### src/rtl/led_ctrl.sv
// Memory-mapped LED controller: static pattern, per-channel blink, programmable
// blink half-period and global enable. Defining LED_PWM_EN adds a global PWM brightness stage.
module led_ctrl #(
    parameter int unsigned WIDTH   = 32,
    parameter int unsigned PRESC_W = 24
) (
    input  logic             Clk,
    input  logic             Reset,
    input  logic             WE,
    input  logic [1:0]       Addr,
    input  logic [3:0]       BE,
    input  logic [31:0]      DIn,
    output logic [31:0]      DOut,
    output logic [WIDTH-1:0] LEDLight
);

    typedef enum logic [1:0] {
        ADDR_LIGHT  = 2'd0,
        ADDR_BLINK  = 2'd1,
        ADDR_PERIOD = 2'd2,
        ADDR_CTRL   = 2'd3
    } reg_addr_e;

    // Replace only the bytes whose enable is set; the rest keep the current contents.
    function automatic logic [31:0] byte_merge(input logic [31:0] cur_i,
                                               input logic [31:0] wr_i,
                                               input logic [3:0]  be_i);
        logic [31:0] res;
        res = cur_i;
        for (int k = 0; k < 4; k++) begin
            if (be_i[k]) res[8*k +: 8] = wr_i[8*k +: 8];
        end
        return res;
    endfunction

    reg_addr_e addr;
    logic wr_light, wr_blink, wr_period, wr_ctrl;

    logic [WIDTH-1:0]   light_q, light_d;
    logic [WIDTH-1:0]   blink_q, blink_d;
    logic [PRESC_W-1:0] period_q, period_d;
    logic [PRESC_W-1:0] cnt_q, cnt_d;
    logic               en_q, en_d;
    logic               phase_q, phase_d;
    logic [WIDTH-1:0]   led_q, led_d;
    logic [7:0]         duty_rd;
    logic               pwm_on;

    assign addr      = reg_addr_e'(Addr);
    assign wr_light  = WE && (addr == ADDR_LIGHT);
    assign wr_blink  = WE && (addr == ADDR_BLINK);
    assign wr_period = WE && (addr == ADDR_PERIOD);
    assign wr_ctrl   = WE && (addr == ADDR_CTRL);

    // Register file next-state; bits beyond the implemented width are dropped by the casts.
    always_comb begin
        // NOTE: every variable gets a default first so no path leaves it unassigned (no latch).
        light_d  = light_q;
        blink_d  = blink_q;
        period_d = period_q;
        en_d     = en_q;
        if (wr_light)  light_d  = WIDTH'(byte_merge(32'(light_q), DIn, BE));
        if (wr_blink)  blink_d  = WIDTH'(byte_merge(32'(blink_q), DIn, BE));
        if (wr_period) period_d = PRESC_W'(byte_merge(32'(period_q), DIn, BE));
        if (wr_ctrl && BE[0]) en_d = DIn[0];
    end

    // Blink prescaler: a zero period pins the phase high so blinking channels stay on.
    always_comb begin
        cnt_d   = cnt_q;
        phase_d = phase_q;
        if (period_q == '0) begin
            cnt_d   = '0;
            phase_d = 1'b1;
        end else if (wr_period) begin
            cnt_d = '0;
        end else if (cnt_q == period_q - PRESC_W'(1)) begin
            cnt_d   = '0;
            phase_d = ~phase_q;
        end else begin
            cnt_d = cnt_q + PRESC_W'(1);
        end
    end

`ifdef LED_PWM_EN
    logic [7:0] duty_q, duty_d;
    logic [7:0] pwm_cnt_q;

    always_comb begin
        duty_d = duty_q;
        if (wr_ctrl && BE[1]) duty_d = DIn[15:8];
    end

    always_ff @(posedge Clk or negedge Reset) begin
        if (!Reset) begin
            duty_q    <= 8'h00;
            pwm_cnt_q <= 8'h00;
        end else begin
            duty_q    <= duty_d;
            pwm_cnt_q <= pwm_cnt_q + 8'd1;
        end
    end

    assign duty_rd = duty_q;
    assign pwm_on  = (duty_q == 8'hFF) || (pwm_cnt_q < duty_q);
`else
    assign duty_rd = 8'h00;
    assign pwm_on  = 1'b1;
`endif

    // Pins are active-low, so the lit mask is inverted before it is registered.
    assign led_d = ~({WIDTH{en_q & pwm_on}} & light_q & (~blink_q | {WIDTH{phase_q}}));

    always_ff @(posedge Clk or negedge Reset) begin
        if (!Reset) begin
            light_q  <= '0;
            blink_q  <= '0;
            period_q <= '0;
            cnt_q    <= '0;
            en_q     <= 1'b0;
            phase_q  <= 1'b0;
            led_q    <= '1;
        end else begin
            // NOTE: non-blocking assignments so every register samples pre-edge values.
            light_q  <= light_d;
            blink_q  <= blink_d;
            period_q <= period_d;
            cnt_q    <= cnt_d;
            en_q     <= en_d;
            phase_q  <= phase_d;
            led_q    <= led_d;
        end
    end

    assign LEDLight = led_q;

    always_comb begin
        DOut = 32'h0;
        case (addr)
            ADDR_LIGHT:  DOut = 32'(light_q);
            ADDR_BLINK:  DOut = 32'(blink_q);
            ADDR_PERIOD: DOut = 32'(period_q);
            ADDR_CTRL:   DOut = {15'h0, phase_q, duty_rd, 7'h0, en_q};
            default:     DOut = 32'h0;
        endcase
    end

endmodule

### config.mk
export PLATFORM = asap7
export DESIGN_NAME = led_ctrl
export DESIGN_NICKNAME = d
export VERILOG_FILES = /design/src/rtl/led_ctrl.sv
export SDC_FILE = /design/constraint.sdc
export NUM_CORES = 1
export LEC_CHECK = 0
export ABC_AREA = 1
export BUFFER_PORTS_ARGS = -buffer_cell BUFx4_ASAP7_75t_R
export CAP_MARGIN = 10
export CORE_ASPECT_RATIO = 1.5
export CORE_MARGIN = 0.75
export CORE_UTILIZATION = 45
export CORNER = WC
export CTS_CLUSTER_SIZE = 14
export DETAILED_ROUTE_END_ITERATION = 12
export PLACE_DENSITY = 0.69
export RECOVER_POWER = 50
export SLEW_MARGIN = 20
export SYNTH_ARGS = -nofsm -noshare
export SYNTH_HDL_FRONTEND = slang
export SYNTH_SLANG_ARGS = --single-unit
### constraint.sdc
# times in ps, capacitances in fF
create_clock -name Clk -period 1190 [get_ports Clk]
set_clock_uncertainty 5 [all_clocks]
set_input_delay 0 -clock Clk [delete_from_list [all_inputs] [get_ports Clk]]
set_output_delay 0 -clock Clk [all_outputs]
set_load 2 [all_outputs]
-- After elaboration in Yosys (flattened, before gate mapping)
Index checks and enable logic that the tools add are counted.
- add/sub/neg operators: 2
- eq/ne operators: 5
- muxes and demuxes: 7
- bitwise gates (word level): 6
- reductions and logical operators: 20
- operators with widths (cell ; number):
    $pmux W32 S4 ; 1
    $mux W24 ; 3
    $and A32 B32 Y32 ; 2
    $not A32 Y32 ; 2
    $or A32 B32 Y32 ; 1
    $add A24 B1 Y24 const B ; 1
    $eq A24 B24 Y1 ; 1
    $logic_not A24 Y1 ; 1
    $reduce_and A2 Y1 ; 12
    $sub A24 B1 Y24 const B ; 1
    $logic_and A1 B1 Y1 ; 5
    $eq A2 B2 Y1 const B ; 2
    $mux W1 ; 3
    $eq A2 B1 Y1 const B ; 1
    $logic_not A2 Y1 ; 1
    $ne A2 B1 Y1 const B ; 1
    $reduce_bool A2 Y1 ; 1
    $not A1 Y1 ; 1
- register bits after elaboration: 146
- input port bits: 41

-- Depth between registers and ports, before layout
- depth in word-level cells: 5
- mapped depth: 15
- mapped depth without buffers: 14

-- Worst setup path before layout
OpenSTA, ideal clock, no wires.
- path type: register to register
- from: register period_q[1]
- to: register cnt_q[7]
- library setup time: 35.5 ps
- arrival: 580.7 ps
- required time: 1149.5 ps
- slack: 568.8 ps
- cell stages (with the launch flop): 14
- path through: DFFASRHQNx1 NAND2x2 NOR2x2 NAND2x2 NOR2x2 NAND2x1 XOR2x2 INVx1 NOR2x1 NAND2x1 NOR2x1 AOI21x1 BUFx6f AND3x2
- longest elaborated chain between the ends: 5
- elaborated cells on any way between the ends: 6
- classes of those cells: add/sub: 1; eq/ne: 1; mux: 3; reduce/logical: 1
- RTL lines (element ; line ; RTL):
    from (decl) ; 41 ; logic [PRESC_W-1:0] period_q, period_d;
    from (signal assigned) ; 127 ; period_q <= period_d;
    $sub A24 B1 Y24 ; 77 ; end else if (cnt_q == period_q - PRESC_W'(1)) begin
    $eq A24 B24 Y1 ; 77 ;
    $mux W24 ; 77 ;
    $mux W24 ; 75 ; end else if (wr_period) begin
    $mux W24 (*) ; 72 ; if (period_q == '0) begin
    named net cnt_d[7] ; 42 ; logic [PRESC_W-1:0] cnt_q, cnt_d;
    to (signal assigned) ; 128 ; cnt_q <= cnt_d;
    to (decl) ; 42 ;
The timed path passes the listed nets; every way through them passes the cells marked *.
A chain may end at the register's enable or synchronous reset.

-- Worst setup path after layout
Same ends and word-level chain as after synthesis.

==> impl_metrics.env <==
export IMPL_avgViaCountPerCell=6.063
export IMPL_start_util=0.4563
export IMPL_clkTransAtPathRegs_ps=23
export IMPL_floorplan_die_area_um2=325.2
export IMPL_clkLatencyLatePin_ps=129
export IMPL_grt_use_total=0.09855
export IMPL_setup_viol_count_final=0
export IMPL_htree_levels=4
export IMPL_crit_chain="NAND2x2 > NOR2x2 > NAND2x2 > NOR2x2 > NAND2x1 > XOR2x2 > INVx1 > NOR2x1 > NAND2x1 > NOR2x1 > AOI21x1 > AND3x2"
export IMPL_maxCapViolCount=0
export IMPL_p_per_area_nw_per_um2=2335
export IMPL_synth_avg_cell_area_um2=0.1331
export IMPL_grt_pass1_wl_mm=4.063
export IMPL_slowest_delay_ps=125
export IMPL_m3_length_mm=1.446
export IMPL_finalNonFillerCells=1449
export IMPL_cts_setup_buffers=0
export IMPL_globalRouteOverflowTotal=0
export IMPL_final_seq_area_um2=55.35
export IMPL_crit_arrival_ps=800
export IMPL_m2Wirelength_um=842
export IMPL_yosys_most_used_dff="DFFASRHQNx1"
export IMPL_power_leakage_uw=1.538
export IMPL_antenna_cells=0
export IMPL_place_gp_congestion=0.5538
export IMPL_port_buffers=104
export IMPL_end_kind="register"
export IMPL_critPathCapture="cnt_q[7]"
export IMPL_drc=0
export IMPL_place_area_um2=141.7
export IMPL_crit_type="reg2reg"
export IMPL_drtIter0Drc=175
export IMPL_cts_made_buffers=17
export IMPL_ff2ff_path_depth=12
export IMPL_yosys_top_cells_area="DFFASRHQNx1 (45%), AO21x1 (10%), NOR2x1 (10%)"
export IMPL_critPathLaunch="period_q[1]"
export IMPL_tritoncts="done"
export IMPL_dieHeight_um=21.71
export IMPL_final_cell_mix="INVx1 (195), DFFASRHQNx1 (146), TIEHIx1 (146), AO21x1 (145), NOR2x1 (140)"
export IMPL_async_flop_share=1.000
export IMPL_period_minus_slack_ps=712.5
export IMPL_ys_ff_latch=146
export IMPL_slew_headroom=-0.5905
export IMPL_clk_path_buf_depth=2
export IMPL_yosysTopAreaCell="DFFASRHQNx1"
export IMPL_critPathMaxFanout=15
export IMPL_setup_tns_ps=0
export IMPL_grt_pass1_vias=8454
export IMPL_final_common_cell="INVx1"
export IMPL_ys_seq_area_frac=0.4515
export IMPL_whs_ps=6.095
export IMPL_synth_warnings=1
export IMPL_cp_top_family="simple AND/OR/NAND/NOR gates"
export IMPL_ir_drop_mv=0.9124
export IMPL_cts_root_buf="BUFx4"
export IMPL_synth_cell_types=30
export IMPL_core_area_um2=268.7
export IMPL_crit_buf_inv=1
export IMPL_dp_cells=1289
export IMPL_timing_rr_start="period_q[1]"
export IMPL_rrSetupSlack_ps=478
export IMPL_rsz0062_at_grt="no"
export IMPL_area_growth_pct=27.53
export IMPL_vias=8785
export IMPL_die_w_um=14.98
export IMPL_crit_required_ps=1278
export IMPL_drive_gt1_frac=0.2644
export IMPL_r2r_end="cnt_q[7]"
export IMPL_period_share=0.5987
export IMPL_maxSlewViolCount=121
export IMPL_cts_sinks=146
export IMPL_path_depth=12
export IMPL_status="complete, but fails checks"
export IMPL_m4_length_um=168
export IMPL_dr_pass1_iters=3
export IMPL_hp_class="in2reg"
export IMPL_fin_nets=1332
export IMPL_syn_inst=921
export IMPL_violations="max-slew violations"
export IMPL_crit_path_start_kind="register"
export IMPL_finalWirelength_mm=2.531
export IMPL_synth_area_um2=122.6
export IMPL_rows=74
export IMPL_multi_input_area_um2=55.70
export IMPL_tightest_slew_ps=509.0
export IMPL_fillers=1480
export IMPL_slowest_stage="DFFASRHQNx1"
export IMPL_max_freq_ghz=1.404
export IMPL_antenna_left=0
export IMPL_synth_top_area_share=0.4515
export IMPL_num_io_pins=105
export IMPL_grt_max_degree=70
export IMPL_post_drt_wl_per_cell_um=1.747
export IMPL_design_area_um2=156.3
export IMPL_hpwl_mm=1.758
export IMPL_hold_violations=0
## layout make-up
cell class	instances	area share
well taps	148	0.02760
clock buffers	27	0.03152
tie cells	146	0.04085
inverters	197	0.05530
clock inverters	2	0.001026
flip-flops and latches	146	0.3540
repair buffers	243	0.1335
multi-input cells	540	0.3562
## worst min path at each step
| stage | startpoint | to | cells past startpoint |
|---|---|---|---|
| after detailed placement | Reset | blink_q[25] | 1 |
| final | DIn[20] | period_q[20] | 6 |
| after CTS | Addr[0] | en_q | 5 |
| after global placement | Reset | blink_q[25] | 1 |
| after floorplan | Reset | LEDLight[0] | 0 |
| after global routing | DIn[20] | blink_q[20] | 6 |
## synth_stat cells, drive strengths merged, types with 7 or more instances
| cell | count |
|---|---|
| XOR2 | 36 |
| AND2 | 7 |
| AOI21 | 12 |
| BUF | 37 |
| AO21 | 145 |
| AO22 | 26 |
| NAND2 | 75 |
| NAND3 | 9 |
| DFFASRHQN | 146 |
| OR3 | 14 |
| INV | 197 |
| AND3 | 26 |
| NOR2 | 144 |
| OAI21 | 22 |
## per-stage QoR
stage	total power (µW)	util	setup slack, ps
floorplan	221.8	-	568.8
finish	365.0	0.5819	477.5
global placement	250.8	0.5274	488.5
global route	378.6	0.5819	451.9
detailed placement	251.7	0.5274	483.0
CTS	366.2	0.5779	477.0
## routing by layer
| metal | track usage | up-vias | part of all wire |
|---|---|---|---|
| M3 | 0.2298 | 417 | 0.57 |
| M2 | 0.1923 | 4833 | 0.33 |
| M1 | - | 3446 | - |
| M4 | 0.02336 | 89 | 0.066 |
| M5 | 0.02992 | 0 | 0.029 |
| M6 | 0 | 0 | 0 |
| M7 | 0 | - | 0 |
## state kept, by name (all words and copies together), names as in the netlist
| register | count |
|---|---|
| LEDLight | 32 |
| blink_q | 32 |
| light_q | 32 |
| cnt_q | 24 |
| period_q | 24 |
| en_q | 1 |
| phase_q | 1 |
## power by group
part	switching [µW]	leakage [µW]	total, µW	internal, µW
sequential	12.8	0.345	133	120
clock	41.9	0.102	108	66.4
combinational	60.9	1.09	123	61.1
## worst reg2reg max path: cells and delay by family, from the launching register on
family,cells,stage delay (ps)
and+or+nand+nor,9,374
DFF,1,125
AOI/OAI and AO/OA,1,106
xor gates and xnor gates,1,53
buffers and inverters,1,17
## kinds of logic after synthesis
kind of cell / count (synthesis) / synth area share
AOI/OAI and AO/OA: 217 / 0.1785
xor gates and xnor gates: 42 / 0.05495
buffers and inverters: 234 / 0.09384
DFF: 146 / 0.4515
other: 1 / 0.0003568
and+or+nand+nor: 281 / 0.2209
## what timing repair did
item,4_1_cts,5_1_grt
hold buffers,115,10
hold endpoints to repair,162,22
endpoints found under the setup margin,0,0
Note: power is estimated with default switching activity, not from simulation.
